Note: the PDK is modified. The flow below ran on IHP SG13G2 with a modified .lib file, in which the cells' delays, pin capacitances and power were randomly rescaled. The results are therefore not those of the original IHP SG13G2. The other PDK files (.lef, .gds, wire RC) are unchanged.

## config.mk

```make
export PLATFORM = ihp-sg13g2
export DESIGN_NAME = conv1d_seq_ctrl_flat
export DESIGN_NICKNAME = d
export VERILOG_FILES = /design/src/rtl/conv1d_seq_ctrl_pkg.sv /design/src/rtl/conv1d_seq_ctrl_if.sv /design/src/rtl/conv1d_win_buf.sv /design/src/rtl/conv1d_seq_ctrl.sv /design/src/flat_wrapper.sv
export SDC_FILE = /design/constraint.sdc
export NUM_CORES = 1
export LEC_CHECK = 0
export BUFFER_PORTS_ARGS = -buffer_cell sg13g2_buf_2
export CORE_UTILIZATION = 50
export DETAILED_ROUTE_END_ITERATION = 8
export LIB_FILES = /design/modified/sg13g2_stdcell_typ_1p20V_25C.lib
export PLACE_DENSITY = 0.83
export SYNTH_ARGS = -nofsm -noshare
export SYNTH_HDL_FRONTEND = slang
export SYNTH_SLANG_ARGS = --single-unit
```

## constraint.sdc

```tcl
create_clock -name clk -period 2.7 [get_ports clk]
set_input_delay 0 -clock clk [delete_from_list [all_inputs] [get_ports clk]]
set_output_delay 0 -clock clk [all_outputs]
set_load 0.01 [all_outputs]
```

## src/rtl/conv1d_seq_ctrl_pkg.sv

```systemverilog
// Shared definitions for the conv1d sequencer: data width and FSM state encoding.
package conv1d_seq_ctrl_pkg;

    localparam int unsigned WIDTH_DATA = 16;

    typedef enum logic [2:0] {
        IDLE   = 3'd0,
        LOAD_W = 3'd1,
        COMMIT = 3'd2,
        STREAM = 3'd3,
        DONE   = 3'd4
    } state_e;

endpackage

```

## src/rtl/conv1d_seq_ctrl_if.sv

```systemverilog
// Job, weight-stream, sample-stream and conv1d-facing signals of the sequencer.
interface conv1d_seq_ctrl_if #(
    parameter int unsigned K     = 15,
    parameter int unsigned LEN_W = 16
) ();
    import conv1d_seq_ctrl_pkg::*;

    localparam int unsigned W = WIDTH_DATA;

    logic             start;
    logic [LEN_W-1:0] seq_len;
    logic             busy;
    logic             done;
    logic             w_valid;
    logic [W-1:0]     w_data;
    logic             w_ready;
    logic             x_valid;
    logic [W-1:0]     x_data;
    logic             x_ready;
    logic             conv_w_en;
    logic [K*W-1:0]   conv_w;
    logic [K*W-1:0]   conv_din;
    logic             conv_din_valid;
    logic [LEN_W-1:0] win_cnt;

    modport master (
        output start, seq_len, w_valid, w_data, x_valid, x_data,
        input  busy, done, w_ready, x_ready, conv_w_en, conv_w,
               conv_din, conv_din_valid, win_cnt
    );

    modport slave (
        input  start, seq_len, w_valid, w_data, x_valid, x_data,
        output busy, done, w_ready, x_ready, conv_w_en, conv_w,
               conv_din, conv_din_valid, win_cnt
    );

endinterface

```

## src/rtl/conv1d_win_buf.sv

```systemverilog
// K-deep sample shift register; slot K-1 holds the newest sample, slot 0 the oldest.
module conv1d_win_buf #(
    parameter int unsigned K = 15,
    parameter int unsigned W = 16
) (
    input  logic           clk,
    input  logic           rst,
    input  logic           i_clear,
    input  logic           i_shift,
    input  logic [W-1:0]   i_din,
    output logic [K*W-1:0] o_win
);

    logic [K*W-1:0] r_win;

    generate
        if (K > 1) begin : g_deep
            always_ff @(posedge clk) begin
                if (rst || i_clear) begin
                    r_win <= '0;
                end else if (i_shift) begin
                    r_win <= {i_din, r_win[K*W-1:W]};
                end
            end
        end else begin : g_single
            always_ff @(posedge clk) begin
                if (rst || i_clear) begin
                    r_win <= '0;
                end else if (i_shift) begin
                    r_win <= i_din;
                end
            end
        end
    endgenerate

    assign o_win = r_win;

endmodule

```

## src/rtl/conv1d_seq_ctrl.sv

```systemverilog
// Job sequencer for conv1d: loads and commits K weights, then streams stride-S sample windows.
module conv1d_seq_ctrl
    import conv1d_seq_ctrl_pkg::*;
#(
    parameter int unsigned K     = 15,
    parameter int unsigned S     = 1,
    parameter int unsigned LEN_W = 16
) (
    input  logic             clk,
    input  logic             rst,
    conv1d_seq_ctrl_if.slave bus
);

    localparam int unsigned W     = WIDTH_DATA;
    localparam int unsigned PTR_W = (K > 1) ? $clog2(K) : 1;
    localparam int unsigned PH_W  = (S > 1) ? $clog2(S) : 1;

    state_e           r_state;
    state_e           w_state_nxt;
    logic [LEN_W-1:0] r_len;
    logic [LEN_W-1:0] r_n;
    logic [LEN_W-1:0] r_win_cnt;
    logic [PTR_W-1:0] r_wptr;
    logic [PH_W-1:0]  r_phase;
    logic [K*W-1:0]   r_conv_w;
    logic             r_busy, r_done, r_w_ready, r_x_ready, r_w_en, r_din_valid;
    logic             w_busy_nxt, w_done_nxt, w_w_ready_nxt, w_x_ready_nxt, w_w_en_nxt;

    logic             w_start_acc, w_w_acc, w_x_acc;
    logic             w_last_tap, w_last_x, w_full, w_emit;
    logic [LEN_W-1:0] w_n_inc;
    logic [K*W-1:0]   w_win;

    assign w_start_acc = (r_state == IDLE)   && bus.start;
    assign w_w_acc     = (r_state == LOAD_W) && bus.w_valid;
    assign w_x_acc     = (r_state == STREAM) && bus.x_valid;
    assign w_last_tap  = (r_wptr == PTR_W'(K - 1));
    assign w_n_inc     = r_n + LEN_W'(1);
    assign w_last_x    = (w_n_inc == r_len);
    assign w_full      = (w_n_inc >= LEN_W'(K));
    // Stride phase counts down from S-1 between windows once the window is full.
    assign w_emit      = w_x_acc && w_full && (r_phase == '0);

    always_ff @(posedge clk) begin
        if (rst) begin
            r_state     <= IDLE;
            r_busy      <= 1'b0;
            r_done      <= 1'b0;
            r_w_ready   <= 1'b0;
            r_x_ready   <= 1'b0;
            r_w_en      <= 1'b0;
        end else begin
            r_state     <= w_state_nxt;
            r_busy      <= w_busy_nxt;
            r_done      <= w_done_nxt;
            r_w_ready   <= w_w_ready_nxt;
            r_x_ready   <= w_x_ready_nxt;
            r_w_en      <= w_w_en_nxt;
        end
    end

    always_comb begin
        w_state_nxt = r_state;
        unique case (r_state)
            IDLE:    if (bus.start) w_state_nxt = LOAD_W;
            LOAD_W:  if (w_w_acc && w_last_tap) w_state_nxt = COMMIT;
            COMMIT:  w_state_nxt = (r_len == '0) ? DONE : STREAM;
            STREAM:  if (w_x_acc && w_last_x) w_state_nxt = DONE;
            DONE:    w_state_nxt = IDLE;
            default: w_state_nxt = IDLE;
        endcase
    end

    // Moore outputs decoded from the next state so they land in flops alongside it.
    always_comb begin
        w_busy_nxt    = 1'b0;
        w_done_nxt    = 1'b0;
        w_w_ready_nxt = 1'b0;
        w_x_ready_nxt = 1'b0;
        w_w_en_nxt    = 1'b0;
        w_busy_nxt    = (w_state_nxt != IDLE);
        w_done_nxt    = (w_state_nxt == DONE);
        w_w_ready_nxt = (w_state_nxt == LOAD_W);
        w_x_ready_nxt = (w_state_nxt == STREAM);
        w_w_en_nxt    = (w_state_nxt == COMMIT);
    end

    always_ff @(posedge clk) begin
        if (rst) begin
            r_len       <= '0;
            r_n         <= '0;
            r_win_cnt   <= '0;
            r_wptr      <= '0;
            r_phase     <= '0;
            r_conv_w    <= '0;
            r_din_valid <= 1'b0;
        end else begin
            r_din_valid <= w_emit;
            if (w_start_acc) begin
                r_len     <= bus.seq_len;
                r_n       <= '0;
                r_win_cnt <= '0;
                r_wptr    <= '0;
                r_phase   <= '0;
            end
            if (w_w_acc) begin
                r_conv_w[r_wptr*W +: W] <= bus.w_data;
                r_wptr                  <= w_last_tap ? '0 : r_wptr + PTR_W'(1);
            end
            if (w_x_acc) begin
                r_n <= w_n_inc;
                if (w_full) begin
                    r_phase <= (r_phase == '0) ? PH_W'(S - 1) : r_phase - PH_W'(1);
                end
            end
            if (w_emit) begin
                r_win_cnt <= r_win_cnt + LEN_W'(1);
            end
        end
    end

    conv1d_win_buf #(
        .K (K),
        .W (W)
    ) u_win_buf (
        .clk     (clk),
        .rst     (rst),
        .i_clear (w_start_acc),
        .i_shift (w_x_acc),
        .i_din   (bus.x_data),
        .o_win   (w_win)
    );

    assign bus.busy           = r_busy;
    assign bus.done           = r_done;
    assign bus.w_ready        = r_w_ready;
    assign bus.x_ready        = r_x_ready;
    assign bus.conv_w_en      = r_w_en;
    assign bus.conv_w         = r_conv_w;
    assign bus.conv_din       = w_win;
    assign bus.conv_din_valid = r_din_valid;
    assign bus.win_cnt        = r_win_cnt;

endmodule

```

## src/flat_wrapper.sv

```systemverilog
// flat-port wrapper written by rule: the top's interface ports become plain ports
module conv1d_seq_ctrl_flat import conv1d_seq_ctrl_pkg::*;
#(
    parameter int unsigned K     = 15,
    parameter int unsigned S     = 1,
    parameter int unsigned LEN_W = 16
)
  (clk, rst, bus_start, bus_seq_len, bus_w_valid, bus_w_data, bus_x_valid, bus_x_data, bus_busy, bus_done, bus_w_ready, bus_x_ready, bus_conv_w_en, bus_conv_w, bus_conv_din, bus_conv_din_valid, bus_win_cnt);
  conv1d_seq_ctrl_if #(.K(K), .LEN_W(LEN_W)) bus_i ();
  input  logic clk;
  input  logic rst;
  input wire logic [$bits(bus_i.start)-1:0] bus_start;
  input wire logic [$bits(bus_i.seq_len)-1:0] bus_seq_len;
  input wire logic [$bits(bus_i.w_valid)-1:0] bus_w_valid;
  input wire logic [$bits(bus_i.w_data)-1:0] bus_w_data;
  input wire logic [$bits(bus_i.x_valid)-1:0] bus_x_valid;
  input wire logic [$bits(bus_i.x_data)-1:0] bus_x_data;
  output wire logic [$bits(bus_i.busy)-1:0] bus_busy;
  output wire logic [$bits(bus_i.done)-1:0] bus_done;
  output wire logic [$bits(bus_i.w_ready)-1:0] bus_w_ready;
  output wire logic [$bits(bus_i.x_ready)-1:0] bus_x_ready;
  output wire logic [$bits(bus_i.conv_w_en)-1:0] bus_conv_w_en;
  output wire logic [$bits(bus_i.conv_w)-1:0] bus_conv_w;
  output wire logic [$bits(bus_i.conv_din)-1:0] bus_conv_din;
  output wire logic [$bits(bus_i.conv_din_valid)-1:0] bus_conv_din_valid;
  output wire logic [$bits(bus_i.win_cnt)-1:0] bus_win_cnt;
  assign bus_i.start = bus_start;
  assign bus_i.seq_len = bus_seq_len;
  assign bus_i.w_valid = bus_w_valid;
  assign bus_i.w_data = bus_w_data;
  assign bus_i.x_valid = bus_x_valid;
  assign bus_i.x_data = bus_x_data;
  assign bus_busy = bus_i.busy;
  assign bus_done = bus_i.done;
  assign bus_w_ready = bus_i.w_ready;
  assign bus_x_ready = bus_i.x_ready;
  assign bus_conv_w_en = bus_i.conv_w_en;
  assign bus_conv_w = bus_i.conv_w;
  assign bus_conv_din = bus_i.conv_din;
  assign bus_conv_din_valid = bus_i.conv_din_valid;
  assign bus_win_cnt = bus_i.win_cnt;
  conv1d_seq_ctrl #(.K(K), .S(S), .LEN_W(LEN_W)) u_core (.clk(clk), .rst(rst), .bus(bus_i));
endmodule
```

## ihp-sg13g2_excerpts/config.mk

```make
# From ihp-sg13g2/config.mk (excerpt)
# A value set with ?= is a default, which the design's own settings replace.
export DONT_USE_CELLS += \
sg13g2_lgcp_1 \
sg13g2_sighold \
sg13g2_slgcp_1 \
sg13g2_dfrbp_2
export IO_PLACER_V ?= Metal2
export IO_PLACER_H ?= Metal3
export CORE_MARGIN ?= 17.5
export PLACE_DENSITY ?= 0.65
export MIN_ROUTING_LAYER    ?= Metal2
export MAX_ROUTING_LAYER    ?= Metal5
```

## ihp-sg13g2_excerpts/tech.lef

```lef
# From ihp-sg13g2/lef/sg13g2_tech.lef (excerpt)
LAYER Metal2
  TYPE ROUTING ;
  DIRECTION VERTICAL ;
  PITCH 0.48 ;
  WIDTH 0.20 ;
END Metal2
LAYER Metal3
  TYPE ROUTING ;
  DIRECTION HORIZONTAL ;
  PITCH 0.42 ;
  WIDTH 0.20 ;
END Metal3
LAYER Metal4
  TYPE ROUTING ;
  DIRECTION VERTICAL ;
  PITCH 0.48 ;
  WIDTH 0.20 ;
END Metal4
LAYER Metal5
  TYPE ROUTING ;
  DIRECTION HORIZONTAL ;
  PITCH 0.42 ;
  WIDTH 0.20 ;
END Metal5
# From ihp-sg13g2/lef/sg13g2_stdcell.lef (excerpt)
SITE CoreSite
  CLASS CORE ;
  SIZE 0.48 BY 3.78 ;
END CoreSite
```

## ihp-sg13g2_excerpts/setRC.tcl

```tcl
# From ihp-sg13g2/setRC.tcl (excerpt)
# kohm/um and pF/um, for estimates until the routed wires are extracted.
set_layer_rc -layer Metal2 -resistance 2.53519E-03 -capacitance 1.69121E-04
set_layer_rc -layer Metal3 -resistance 1.54329E-03 -capacitance 1.82832E-04
set_layer_rc -layer Metal4 -resistance 6.31424E-04 -capacitance 1.66454E-04
set_layer_rc -layer Metal5 -resistance 6.84051E-04 -capacitance 8.57431E-05
set_wire_rc -signal -resistance 2.07259E-03 -capacitance 1.73072E-04
set_wire_rc -clock -resistance 2.48603E-03 -capacitance 1.44812E-04
```

## ihp-sg13g2_excerpts/modified/cells.lib

```liberty
/* modified .lib (not the original values) */
/* Excerpt of the modified library that the flow read. It holds, for a selection of cell families,
   the type with the most instances after synthesis of run 1. It also covers part of the worst setup
   path after layout of run 1. Delay tables are given for some arcs of that path, cut to the rows
   and columns near its slews and loads. The other tables are samples, cut to their first index
   points. Other cells, attributes and tables are omitted. */
/* /design/modified/sg13g2_stdcell_typ_1p20V_25C.lib (modified) */
library (sg13g2_stdcell_typ_1p20V_25C) {
  delay_model : table_lookup;
  capacitive_load_unit (1,pf);
  leakage_power_unit : "1pW";
  time_unit : "1ns";
  voltage_unit : "1V";
  input_threshold_pct_fall : 50;
  input_threshold_pct_rise : 50;
  nom_voltage : 1.2;
  output_threshold_pct_fall : 50;
  output_threshold_pct_rise : 50;
  slew_lower_threshold_pct_fall : 20;
  slew_lower_threshold_pct_rise : 20;
  slew_upper_threshold_pct_fall : 80;
  slew_upper_threshold_pct_rise : 80;
  power_lut_template (POWER_7x7ds1) {
    variable_1 : input_transition_time;
    variable_2 : total_output_net_capacitance;
  }
  lu_table_template (TIMING_DELAY_7x7ds1) {
    variable_1 : input_net_transition;
    variable_2 : total_output_net_capacitance;
  }
  power_lut_template (passive_POWER_7x1ds1) {
    variable_1 : input_transition_time;
  }
  cell (sg13g2_a21oi_1) {
    area : 9.072;
    cell_leakage_power : 230.099;
    pin (Y) {
      direction : "output";
      function : "!((A1*A2)+B1)";
      timing () {
        related_pin : "A1";
        timing_sense : negative_unate;
        timing_type : combinational;
        cell_rise (TIMING_DELAY_7x7ds1) {
          index_1 ("0.0186, 0.0966, 0.174");
          index_2 ("0.001, 0.0234");
          values ( \
            "0.0745872, 0.284138", \
            "0.11551, 0.335748", \
            "0.137911, 0.379139" \
          );
        }
      }
      internal_power () {
        related_pin : "B1";
        rise_power (POWER_7x7ds1) {
          index_1 ("0.0186, 0.0966");
          index_2 ("0.001, 0.0234, 0.039");
          values ( \
            "0.00194021, 0.00232732, 0.00229161", \
            "0.00188878, 0.00211201, 0.00215356" \
          );
        }
      }
    }
    pin (A1) {
      direction : "input";
      capacitance : 0.00322489;
    }
    pin (A2) {
      direction : "input";
      capacitance : 0.00326295;
    }
    pin (B1) {
      direction : "input";
      capacitance : 0.00307977;
    }
  }
  cell (sg13g2_and2_1) {
    area : 9.072;
    cell_leakage_power : 282.101;
    pin (X) {
      direction : "output";
      function : "(A*B)";
      timing () {
        related_pin : "A";
        timing_sense : positive_unate;
        timing_type : combinational;
        cell_rise (TIMING_DELAY_7x7ds1) {
          index_1 ("0.0186, 0.0966");
          index_2 ("0.001, 0.0234, 0.039");
          values ( \
            "0.107402, 0.218833, 0.289632", \
            "0.159549, 0.272557, 0.343233" \
          );
        }
      }
    }
    pin (A) {
      direction : "input";
      capacitance : 0.00226288;
    }
    pin (B) {
      direction : "input";
      capacitance : 0.00225715;
    }
  }
  cell (sg13g2_buf_1) {
    area : 7.2576;
    cell_leakage_power : 156.65;
    pin (X) {
      direction : "output";
      function : "A";
    }
    pin (A) {
      direction : "input";
      capacitance : 0.00239919;
    }
  }
  cell (sg13g2_buf_4) {
    area : 14.5152;
    pin (X) {
      direction : "output";
      function : "A";
      timing () {
        related_pin : "A";
        timing_sense : positive_unate;
        timing_type : combinational;
        cell_fall (TIMING_DELAY_7x7ds1) {
          index_1 ("0.0186, 0.0966");
          index_2 ("0.001, 0.0936");
          values ( \
            "0.105531, 0.214032", \
            "0.168738, 0.278943" \
          );
        }
      }
    }
    pin (A) {
      direction : "input";
      capacitance : 0.00392428;
    }
  }
  cell (sg13g2_dfrbpq_1) {
    area : 48.9888;
    cell_leakage_power : 775.984;
    pin (Q) {
      direction : "output";
      function : "IQ";
      timing () {
        related_pin : "CLK";
        timing_sense : non_unate;
        timing_type : rising_edge;
        cell_fall (TIMING_DELAY_7x7ds1) {
          index_1 ("0.0186, 0.0966, 0.174");
          index_2 ("0.0234, 0.039, 0.0648");
          values ( \
            "0.2844, 0.331474, 0.409168", \
            "0.33572, 0.38298, 0.460633", \
            "0.370066, 0.417274, 0.494903" \
          );
        }
      }
    }
    pin (CLK) {
      direction : "input";
      capacitance : 0.00252041;
      internal_power () {
        rise_power (passive_POWER_7x1ds1) {
          index_1 ("0.0186, 0.0966");
          values ( \
            "0.00784323, 0.00756895" \
          );
        }
      }
    }
    pin (D) {
      direction : "input";
      capacitance : 0.00129185;
    }
    pin (RESET_B) {
      direction : "input";
      capacitance : 0.00462886;
    }
    ff (IQ,IQN) {
      clear : "RESET_B'";
      clocked_on : "CLK";
      next_state : "D";
    }
  }
  cell (sg13g2_inv_1) {
    area : 5.4432;
    cell_leakage_power : 73.0837;
    pin (Y) {
      direction : "output";
      function : "!(A)";
      timing () {
        related_pin : "A";
        timing_sense : negative_unate;
        timing_type : combinational;
        cell_rise (TIMING_DELAY_7x7ds1) {
          index_1 ("0.0186, 0.0966, 0.174");
          index_2 ("0.001, 0.0234, 0.039");
          values ( \
            "0.0355769, 0.146872, 0.221677", \
            "0.0689118, 0.220366, 0.298152", \
            "0.0855646, 0.278582, 0.36544" \
          );
        }
      }
    }
    pin (A) {
      direction : "input";
      capacitance : 0.00286745;
    }
  }
  cell (sg13g2_mux2_1) {
    area : 18.144;
    cell_leakage_power : 541.946;
    pin (X) {
      direction : "output";
      function : "(!S*A0)+(S*A1)";
      timing () {
        related_pin : "A0";
        timing_sense : positive_unate;
        timing_type : combinational;
        cell_rise (TIMING_DELAY_7x7ds1) {
          index_1 ("0.0186, 0.0966");
          index_2 ("0.001, 0.0234, 0.039");
          values ( \
            "0.12442, 0.235637, 0.305544", \
            "0.180349, 0.29209, 0.362149" \
          );
        }
      }
    }
    pin (A0) {
      direction : "input";
      capacitance : 0.00264152;
    }
    pin (A1) {
      direction : "input";
      capacitance : 0.00274038;
    }
    pin (S) {
      direction : "input";
      capacitance : 0.00479779;
    }
  }
  cell (sg13g2_nand2_1) {
    area : 7.2576;
    cell_leakage_power : 155.179;
    pin (Y) {
      direction : "output";
      function : "!(A*B)";
      timing () {
        related_pin : "B";
        timing_sense : negative_unate;
        timing_type : combinational;
        cell_fall (TIMING_DELAY_7x7ds1) {
          index_1 ("0.0966, 0.174");
          index_2 ("0.001, 0.0234, 0.039, 0.0648");
          values ( \
            "0.0555158, 0.153506, 0.213461, 0.311594", \
            "0.0687932, 0.182614, 0.245522, 0.345001" \
          );
        }
      }
      internal_power () {
        related_pin : "B";
        rise_power (POWER_7x7ds1) {
          index_1 ("0.0186, 0.0966, 0.174");
          index_2 ("0.001, 0.0234");
          values ( \
            "0.00187979, 0.00202197", \
            "0.00173278, 0.00189078", \
            "0.00184489, 0.00183136" \
          );
        }
      }
    }
    pin (A) {
      direction : "input";
      capacitance : 0.00331882;
    }
    pin (B) {
      direction : "input";
      capacitance : 0.00342484;
    }
  }
  cell (sg13g2_nor2_1) {
    area : 7.2576;
    cell_leakage_power : 149.262;
    pin (Y) {
      direction : "output";
      function : "!(A+B)";
      timing () {
        related_pin : "B";
        timing_sense : negative_unate;
        timing_type : combinational;
        cell_rise (TIMING_DELAY_7x7ds1) {
          index_1 ("0.0186, 0.0966, 0.174");
          index_2 ("0.001, 0.0234");
          values ( \
            "0.0609632, 0.28876", \
            "0.100307, 0.349483", \
            "0.12156, 0.406692" \
          );
        }
      }
    }
    pin (A) {
      direction : "input";
      capacitance : 0.00291905;
    }
    pin (B) {
      direction : "input";
      capacitance : 0.0028023;
    }
  }
  cell (sg13g2_o21ai_1) {
    area : 9.072;
    cell_leakage_power : 260.878;
    pin (Y) {
      direction : "output";
      function : "!((A1+A2)*B1)";
      timing () {
        related_pin : "A1";
        timing_sense : negative_unate;
        timing_type : combinational;
        cell_rise (TIMING_DELAY_7x7ds1) {
          index_1 ("0.0186, 0.0966, 0.174");
          index_2 ("0.001, 0.0234, 0.039");
          values ( \
            "0.101599, 0.339913, 0.503096", \
            "0.144929, 0.389169, 0.552781", \
            "0.173104, 0.431323, 0.595534" \
          );
        }
      }
    }
    pin (A1) {
      direction : "input";
      capacitance : 0.00411329;
    }
    pin (A2) {
      direction : "input";
      capacitance : 0.00407553;
    }
    pin (B1) {
      direction : "input";
      capacitance : 0.00391575;
    }
  }
  cell (sg13g2_or2_1) {
    area : 9.072;
    cell_leakage_power : 191.875;
    pin (X) {
      direction : "output";
      function : "(A+B)";
      timing () {
        related_pin : "A";
        timing_sense : positive_unate;
        timing_type : combinational;
        cell_rise (TIMING_DELAY_7x7ds1) {
          index_1 ("0.0186, 0.0966, 0.174");
          index_2 ("0.001, 0.0234, 0.039");
          values ( \
            "0.0924414, 0.200639, 0.271869", \
            "0.15339, 0.262446, 0.333763", \
            "0.192695, 0.303177, 0.374427" \
          );
        }
      }
    }
    pin (A) {
      direction : "input";
      capacitance : 0.00320937;
    }
    pin (B) {
      direction : "input";
      capacitance : 0.00298626;
    }
  }
  cell (sg13g2_tiehi) {
    area : 7.2576;
    cell_leakage_power : 69.0987;
    pin (L_HI) {
      direction : "output";
      function : "1";
    }
  }
  cell (sg13g2_xnor2_1) {
    area : 14.5152;
    cell_leakage_power : 303.837;
    pin (Y) {
      direction : "output";
      function : "!(A^B)";
      timing () {
        related_pin : "A";
        timing_sense : non_unate;
        timing_type : combinational;
        cell_rise (TIMING_DELAY_7x7ds1) {
          index_1 ("0.0186, 0.0966, 0.174");
          index_2 ("0.001, 0.0234");
          values ( \
            "0.0739787, 0.253524", \
            "0.111435, 0.297273", \
            "0.134704, 0.335059" \
          );
        }
      }
    }
    pin (A) {
      direction : "input";
      capacitance : 0.00528448;
    }
    pin (B) {
      direction : "input";
      capacitance : 0.00478301;
    }
  }
}
```

# results with the modified .lib
== Word-level counts from Yosys, hierarchy flattened ==
Cells that the tools add are included.
W data, S select, Z words.

* Register bits after elaboration: 542
* Word-level logic and storage cells: 62
* Bits in latches: 0
* ROM bits: 0
* Memories: 0
* Bits of input ports: 53
* Memory bits (writable): 0
* Output and inout bits: 502

* Multiplexer cells: 16
* Reductions and logical operators: 14
* Div/mod/pow operators: 0
* Eq/ne operators: 9
* Bitwise operators: 1
* Add/sub/neg operators: 5
* Multipliers: 0
* Shift-type cells: 2
* Order comparisons: 1

{| class="wikitable"
|+ Operators with widths
! cell !! number
|-
| $bwmux W240 || 1
|-
| $shift A16 B34 Y240 const A || 1
|-
| $shiftx A16 B34 Y240 || 1
|-
| $mux W16 || 3
|-
| $neg A8 Y34 || 1
|-
| $add A16 B1 Y16 const B || 2
|-
| $eq A16 B16 Y1 || 1
|-
| $ge A16 B4 Y1 const B || 1
|-
| $logic_not A16 Y1 || 1
|-
| $eq A3 B2 Y1 const B || 4
|-
| $mux W3 || 4
|-
| $mux W4 || 3
|-
| $pmux W3 S4 || 1
|-
| $logic_and A1 B1 Y1 || 7
|-
| $eq A3 B1 Y1 const B || 2
|-
| $reduce_bool A2 Y1 || 3
|-
| $add A4 B1 Y4 const B || 1
|-
| $eq A4 B4 Y1 const B || 1
|-
| $mux W1 || 4
|-
| $eq A3 B3 Y1 const B || 1
|-
| $logic_not A3 Y1 || 1
|-
| $reduce_bool A3 Y1 || 1
|-
| $logic_or A1 B1 Y1 || 1
|-
| $not A1 Y1 || 1
|-
| $sub A1 B1 Y1 const B || 1
|}

== Longest topological paths before layout ==
Gate-level depths: netlist of run 1.

* Word-level depth: 6
* Depth in mapped cells: 12
* Mapped depth without buffers: 7

== By module ==
From an unflattened synthesis of run 1, not the netlist that was laid out.

* Cells, all modules: 2618
* Area total of the unflattened synthesis: 45072.9 µm²

{| class="wikitable"
|+ By module, submodules not included
! module !! area an instance (µm²) !! cells an instance !! instances !! sequential area each (µm²)
|-
| conv1d_seq_ctrl || 25678.8 || 1575 || 1 || 14745.6
|-
| conv1d_win_buf || 19394.1 || 1043 || 1 || 11757.3
|}

== Least setup slack after synthesis of run 1 ==
No wires, ideal clock.

* Path type: register -> register
* Start: register u_core.r_win_cnt[0], in the netlist u_core.bus.win_cnt[0]
* End: register u_core.r_win_cnt[15], in the netlist u_core.bus.win_cnt[15]
* Data required time: 2501 ps
* Path buffers: 5
* Slack: -56 ps
* Stages on the path, launching flop included: 13
* Library setup time: 199 ps
* Clock period less this slack: 2756 ps
* Data arrival time: 2558 ps
* Cells stage by stage: dfrbpq_1 buf_8 and3_2 buf_8 and4_1 buf_8 and4_1 buf_8 and4_1 buf_8 a21oi_2 o21ai_1 a21oi_1

* Word-level cells in the longest chain between the ends: 2

{| class="wikitable"
|+ RTL lines
! item !! line !! text
|-
| from (decl) || conv1d_seq_ctrl.sv:22 || <nowiki>logic [LEN_W-1:0] r_win_cnt;</nowiki>
|-
| from (signal assigned) || conv1d_seq_ctrl.sv:117 || <nowiki>r_win_cnt <= r_win_cnt + LEN_W'(1);</nowiki>
|-
| $add A16 B1 Y16 || conv1d_seq_ctrl.sv:117 ||
|-
| $mux W16 || conv1d_seq_ctrl.sv:116 || <nowiki>if (w_emit) begin</nowiki>
|}

Every way passes these cells.
A chain may end at the register's enable or synchronous reset.

== The excerpt's cells in the synthesized netlist of run 1 ==
{| class="wikitable"
|+ Cells by type
! cell type !! number !! total area (µm²)
|-
| nand2_1 || 1016 || 7373.7
|-
| dfrbpq_1 || 541 || 26502.9
|-
| a21oi_1 || 536 || 4862.6
|-
| buf_1 || 150 || 1088.6
|-
| nor2_1 || 57 || 413.7
|-
| o21ai_1 || 29 || 263.1
|-
| and2_1 || 21 || 190.5
|-
| buf_4 || 18 || 261.3
|-
| inv_1 || 15 || 81.6
|-
| xnor2_1 || 8 || 116.1
|-
| or2_1 || 6 || 54.4
|-
| mux2_1 || 1 || 18.1
|-
| tiehi || 1 || 7.3
|-
| other types (25) || 275 || 3201.9
|-
| total || 2674 || 44435.9
|}

== Slew, load and delay along the final worst setup path of run 1 ==
Extracted parasitics: loads include the wires, and delays are computed at the effective capacitance, not at the whole load.

* Path type: register -> register
* Launch clock arrival: 0.6167 ns

{| class="wikitable"
|+ Arcs
! cell type !! arc !! edges !! wire delay to the input (ns) !! slew at the input (ns) !! load capacitance (pF) !! arc delay (ns)
|-
| dfrbpq_1 || CLK->Q || rise->fall || 0.0000 || 0.0435 || 0.0253 || 0.3064
|-
| nor2_1 || A->Y || fall->rise || 0.0003 || 0.1134 || 0.0163 || 0.2841
|-
| nand3_1 || B->Y || rise->fall || 0.0002 || 0.2643 || 0.0052 || 0.1327
|-
| buf_4 || A->X || fall->fall || 0.0000 || 0.0886 || 0.0429 || 0.2115
|-
| nor2_1 || B->Y || fall->rise || 0.0008 || 0.0804 || 0.0070 || 0.1574
|-
| nand2_1 || B->Y || rise->fall || 0.0000 || 0.1487 || 0.0256 || 0.1815
|-
| nor2_1 || B->Y || fall->rise || 0.0002 || 0.1647 || 0.0132 || 0.2717
|-
| buf_8 || A->X || rise->rise || 0.0002 || 0.2454 || 0.0574 || 0.2668
|-
| buf_2 || A->X || rise->rise || 0.0022 || 0.0826 || 0.0383 || 0.2440
|-
| nand2_1 || B->Y || rise->fall || 0.0008 || 0.1479 || 0.0080 || 0.0982
|-
| a21oi_1 || A1->Y || fall->rise || 0.0001 || 0.1362 || 0.0063 || 0.1820
|}

* Data arrival time: 2.9580 ns
* Data required time: 3.1034 ns
* Slack: 0.1454 ns

# results with the modified .lib
==> impl_metrics.py, run 1 <==
metrics = {
    "run_status": {
        "outcome": "finished, violations left",
        "violations": "max-fanout violations",
    },
    "floorplanning": {
        "io_pins": 555,
        "dieArea_um2": 111000,
        "row_count": 78,
        "initial_core_util": 0.5064,
        "die_w_um": 333.1,
        "die_h_um": 333.1,
        "core_um2": 87740,
        "taps": 0,
    },
    "worst_setup_path": {
        "crit_path_max_fanout": 8,
        "regToRegEndpoint": "u_core.bus.conv_w[186]",
        "end_kind": "register",
        "r2r_start": "u_core.bus.done",
        "r2r_cells": 10,
        "crit_required_ns": 3.10,
        "arrival_ns": 2.96,
        "critPathKind": "register to register",
        "r2r_slack_ns": 0.15,
        "cp-start-kind": "register",
    },
    "sta": {
        "fin_crit_ns": 2.555,
        "slew_viol_final": 0,
        "finalSetupViolCount": 0,
        "fmax_mhz": 391.5,
        "max_slew_margin": 0.7357,
        "drv_fanout": 1,
        "holdWs_ns": 0.2069,
        "max_slew.worst_pin.slew_ns": 0.6627,
        "finalCritPeriodShare": 0.9461,
        "fin_skew_ns": 0.01229,
        "hold_viol": 0,
        "final.setup.tns_ns": 0,
    },
    "cts": {
        "root_buffer": "buf_16",
        "h-tree-depth": 4,
        "clkLatencyLatePin_ns": 0.63,
        "cts_max_path_buffers": 3,
        "tritoncts": "built",
        "clk_pin_slew_ns": 0.04,
        "clock_sinks": 541,
        "cts_buffers": 85,
    },
    "flow_run": {
        "cap_violations": 0,
    },
    "grt": {
        "first_global_vias": 21740,
        "track_usage": 0.1314,
        "grt_pass1_wl_um": 169200,
        "grt_max_degree": 17,
        "grt_overflow": 0,
        "antenna_found_initial": 0,
    },
    "placement": {
        "hpwl_um": 88940,
        "portBuffers": 554,
        "dp_cells": 3820,
        "gp_congestion": 0.5795,
    },
    "min_path": {
        "holdPathStages": 5,
        "whs_endpoint": "u_core.r_n[12]",
        "hold_start": "bus_x_valid",
        "hp-class": "primary input to register",
    },
    "routing": {
        "routed_wl_um": 115500,
        "drc_errors": 0,
        "drtAntennaViolNets": 0,
        "wl_per_cell_um": 28.99,
        "via_count": 22600,
        "first_iter_violations": 1664,
        "drt_pass1_iterations": 5,
        "avgViaCountPerCell": 5.671,
    },
    "power_and_ir_drop": {
        "p_comb_frac": 0.032,
        "leakagePower_nw": 2883,
        "vdd_drop_max_uv": 9704,
        "power.density_nw_per_um2": 237.4,
        "clockPowerShare": 0.417,
        "internal_power_mw": 11.12,
        "seqPwrFrac": 0.551,
        "p_sw_frac": 0.2045,
        "power_mw": 13.98,
        "power.switching_mw": 2.860,
    },
    "finish": {
        "nFillCells": 4093,
        "finalNonFillerCells": 3984,
        "drive_above_1_share": 0.1893,
        "layout_common_cells": "nand2_1 (1016), buf_2 (598), tiehi (541), dfrbpq_1 (540), a21oi_1 (536)",
        "nets": 4026,
        "antenna_cells": 0,
        "utilization": 0.6714,
        "final_common_cell": "nand2_1",
        "syn2layout_area_growth_pct": 32.57,
    },
    "yosys": {
        "synth.ff_latch_count": 541,
        "netlist_area_um2": 44440,
        "synth_cell_types": 38,
        "synth_area_per_cell_um2": 16.62,
        "ys_seq_area_frac": 0.5964,
        "syn_inst": 2674,
        "ys_warn_count": 1,
        "synthFlopType": "dfrbpq_1",
    },
}
[worst max path at each step]
stage                                     start                endpoint  slack [ns]
final                           u_core.bus.done  u_core.bus.conv_w[186]        0.15
after global routing              u_core.r_n[2]       u_core.r_state[1]       -0.04
after CTS                       u_core.bus.done  u_core.bus.conv_w[221]       -0.09
after detailed placement      u_core.r_state[1]         u_core.bus.done       -0.13
after global placement        u_core.r_state[1]         u_core.bus.done       -0.11
after floorplan           u_core.bus.win_cnt[0]  u_core.bus.win_cnt[15]        0.02
[power by group through the flow]
stage                     registers, mW  clock network (mW)  logic, mW
final                              7.70                5.84      0.444
after floorplan                    7.81                   0      0.243
after global placement             7.81                   0      0.376
after global routing               7.70                6.14      0.493
after CTS                          7.70                5.84      0.417
after detailed placement           7.81                   0      0.379
[routing by layer]
| layer | GRT usage | up-vias | routed length [µm] |
|---|---|---|---|
| Metal1 | - | 11210 | - |
| Metal2 | 0.3461 | 10490 | 61350 |
| Metal3 | 0.1877 | 883 | 46440 |
| Metal4 | 0.008629 | 12 | 7592 |
| Metal5 | 0 | - | 95 |
[final cells by class]
cell class,instances,area (µm²),share of cell area
Clock buffer,98,4424,0.07509
Inverter,16,88.91,0.001509
Multi-Input combinational cell,1838,15200,0.2581
Sequential cell,541,26500,0.4499
Tie cell,541,3926,0.06665
Timing Repair Buffer,950,8762,0.1487
[cell usage after synthesis (18+ instances only)]
library cell  instances  share of area
dfrbpq_1            541           0.60
buf_4                18         0.0059
nand2_1            1016           0.17
buf_2                92          0.019
nor2_1               57         0.0093
and2_1               21         0.0043
a21oi_1             536           0.11
nand3_1              21         0.0043
o21ai_1              29         0.0059
buf_1               150          0.024
[cell families (layout without fill, tap and decap cells)]
| family | Yosys count | count (layout) | share of synthesized area |
|---|---|---|---|
| AO/OA/AOI/OAI | 592 | 592 | 0.1229 |
| XOR/XNOR | 14 | 14 | 0.004573 |
| buffers and inverters | 294 | 1064 | 0.06219 |
| flip-flops | 541 | 541 | 0.5964 |
| multiplexers | 1 | 1 | 0.0004083 |
| other | 1 | 541 | 0.0001633 |
| AND/OR/NAND/NOR | 1231 | 1231 | 0.2134 |
[worst max-delay path, cell delays in order, from the launching register on]
cell and delay (ns):
dfrbpq_1 0.31, nor2_1 0.28, nand3_1 0.13, buf_4 0.21, nor2_1 0.16, nand2_1 0.18
nor2_1 0.27, buf_8 0.27, buf_2 0.24, nand2_1 0.10, a21oi_1 0.18
[flip-flops by register name, summed over array words and instances (netlist names), 2 cells and up]
register,cells
u_core.bus.conv_w,240
u_core.bus.win_cnt,16
u_core.r_len,16
u_core.r_n,16
u_core.r_state,2
u_core.r_wptr,4
u_core.u_win_buf.o_win,240
[through the flow]
stage,worst slack [ns],instance area (µm²)
4_1_cts,-0.08834,58750
3_3_place_gp,-0.1128,53460
6_report,0.1454,58910
5_1_grt,-0.03602,58910
2_1_floorplan,0.02101,48360
3_5_place_dp,-0.1274,53480
[what timing repair did]
action / in CTS / in global routing
hold endpoints to repair: 129 / 0
cloned: 0 / 0
setup endpoints to repair: 58 / 202
resized for setup: 1 / 16
hold buffers: 51 / 0
setup buffers: 1 / 14
pin swaps: 1 / 9
No activity file was read; power rests on OpenSTA's default activity.
==> inputs of run 2 (changes only) <==
--- a/config.mk
+++ b/config.mk
@@ -9,7 +9,7 @@
 export CORE_UTILIZATION = 50
 export DETAILED_ROUTE_END_ITERATION = 8
 export LIB_FILES = /design/modified/sg13g2_stdcell_typ_1p20V_25C.lib
-export PLACE_DENSITY = 0.83
+export PLACE_DENSITY = 0.79
 export SYNTH_ARGS = -nofsm -noshare
 export SYNTH_HDL_FRONTEND = slang
 export SYNTH_SLANG_ARGS = --single-unit
# results with the modified .lib
==> impl_metrics.py, run 2 (same netlist as run 1, synthesis figures left out) <==
metrics = {
    "routing": {
        "avgViaCountPerCell": 5.587,
        "drt_pass1_iterations": 5,
        "routed.top_layer": "Metal5",
        "metal4WireLength_um": 5282,
        "wl_metal3_um": 46180,
        "drc_errors": 0,
        "wl_per_cell_um": 28.38,
        "via_count": 22200,
        "routed_wl_um": 112800,
        "first_iter_violations": 1500,
        "drtAntennaViolNets": 0,
        "metal2_length_um": 61150,
    },
    "placement": {
        "placed_area_um2": 53440,
        "dp_cells": 3809,
        "portBuffers": 554,
        "gp_congestion": 0.5730,
        "hpwl_um": 87420,
    },
    "finish": {
        "utilization": 0.6714,
        "final_common_cell": "nand2_1",
        "syn2layout_area_growth_pct": 32.57,
        "finalInstanceArea_um2": 58910,
        "drive_above_1_share": 0.1890,
        "antenna_cells": 0,
        "nets": 4015,
        "layout_common_cells": "nand2_1 (1016), buf_2 (587), tiehi (541), a21oi_1 (536), dfrbpq_1 (536)",
        "finalNonFillerCells": 3973,
    },
    "run_status": {
        "outcome": "finished, violations left",
        "violations": "max-fanout violations",
    },
    "cts": {
        "clock_sinks": 541,
        "h-tree-depth": 4,
        "tritoncts": "built",
        "clkLatencyLatePin_ns": 0.63,
        "clk_pin_slew_ns": 0.04,
        "root_buffer": "buf_16",
        "cts_max_path_buffers": 3,
        "cts_buffers": 85,
    },
    "floorplanning": {
        "initial_core_util": 0.5064,
        "core_um2": 87740,
        "taps": 0,
        "io_pins": 555,
        "die_w_um": 333.1,
        "row_count": 78,
        "dieArea_um2": 111000,
        "die_h_um": 333.1,
    },
    "worst_setup_path": {
        "crit_buf_inv": 3,
        "cp-start-kind": "register",
        "crit_required_ns": 3.11,
        "arrival_ns": 2.98,
        "r2r_slack_ns": 0.13,
        "crit_chain": "nor2_1 -> nand3_1 -> buf_1 -> inv_1 -> and3_2 -> buf_1 -> nand2_1 -> a21oi_1",
        "end_kind": "register",
        "crit_path_max_fanout": 8,
        "crit_path_top_delay_cell": "and3_2",
        "cpPeakStageDelay_ns": 0.42,
        "worst_path_most_repeated_cell": "buf_1",
        "path_delay_family": "simple AND/OR/NAND/NOR gates",
        "critPathKind": "register to register",
    },
    "grt": {
        "first_global_vias": 21790,
        "grt_pass1_wl_um": 165700,
        "antenna_found_initial": 0,
        "grt_overflow": 0,
        "track_usage": 0.1284,
        "grt_max_degree": 17,
    },
    "flow_run": {
        "cap_violations": 0,
    },
    "sta": {
        "finalCritPeriodShare": 0.9524,
        "max_slew_margin": 0.7421,
        "finalSetupViolCount": 0,
        "fin_skew_ns": 0.01236,
        "max_slew.worst_pin.slew_ns": 0.6467,
        "fin_crit_ns": 2.572,
        "slew_viol_final": 0,
        "fmax_mhz": 388.9,
        "drv_fanout": 1,
        "final.setup.tns_ns": 0,
        "holdWs_ns": 0.1700,
        "hold_viol": 0,
    },
    "power_and_ir_drop": {
        "leakagePower_nw": 2863,
        "vdd_drop_max_uv": 7501,
        "power.density_nw_per_um2": 237.1,
    },
    "min_path": {
        "hp-class": "primary input to register",
    },
}
-- run 2: cell count changes in the layout (fill, tap and decap cells not counted), moves of 2 or more --
cell,delta
dfrbpq_2,+4
buf_4,-2
buf_8,+4
nor2_1,+2
buf_2,-11
buf_1,-3
nor2_2,-2
dfrbpq_1,-4
-- run 2: report_power, final --
group	switching [mW]	internal (mW)	total, mW
clock	2.49	3.34	5.83
combinational	0.340	0.0962	0.437
sequential	0.0174	7.69	7.71
total	2.85	11.1	14.0
-- run 2: layer usage --
metal,track usage,up-vias
Metal1,-,11180
Metal2,0.3382,10340
Metal3,0.1861,671
Metal4,0.004467,4
Metal5,0.0005541,-
-- run 2: path summary, 6_finish.rpt --
check | from | to | cells past startpoint
max | u_core.bus.done | u_core.bus.conv_w[128] | 8
min | bus_x_valid | u_core.bus.win_cnt[14] | 6
max reg2reg | u_core.bus.done | u_core.bus.conv_w[128] | 8
min reg2reg | u_core.bus.conv_w[132] | u_core.bus.conv_w[132] | 2
-- run 2: layout make-up --
| type | instances | area [µm²] |
|---|---|---|
| Clock buffer | 98 | 4424 |
| Timing Repair Buffer | 939 | 8751 |
| Fill cell | 4175 | 28830 |
| Inverter | 16 | 88.91 |
| Sequential cell | 541 | 26510 |
| Multi-Input combinational cell | 1838 | 15210 |
| Tie cell | 541 | 3926 |
-- run 2: worst min-delay path: stages --
cell	delay [ns]
buf_2	0.09
and2_1	0.19
nand3_1	0.12
nor2_2	0.17
nand3b_1	0.07
a21oi_1	0.09
-- run 2: metrics by stage --
step | power, mW | setup WS, ns
2_1_floorplan | 8.049 | 0.02101
3_3_place_gp | 8.186 | 0.09168
3_5_place_dp | 8.189 | 0.02108
4_1_cts | 13.97 | 0.03451
5_1_grt | 14.32 | -0.006427
6_report | 13.97 | 0.1284
-- run 2: timing repair --
item,4_1_cts,5_1_grt
gates resized for setup,1,23
setup buffers,0,15
pin swaps,0,12
hold endpoints to repair,138,0
endpoints found under the setup margin,9,197
hold buffers,51,0
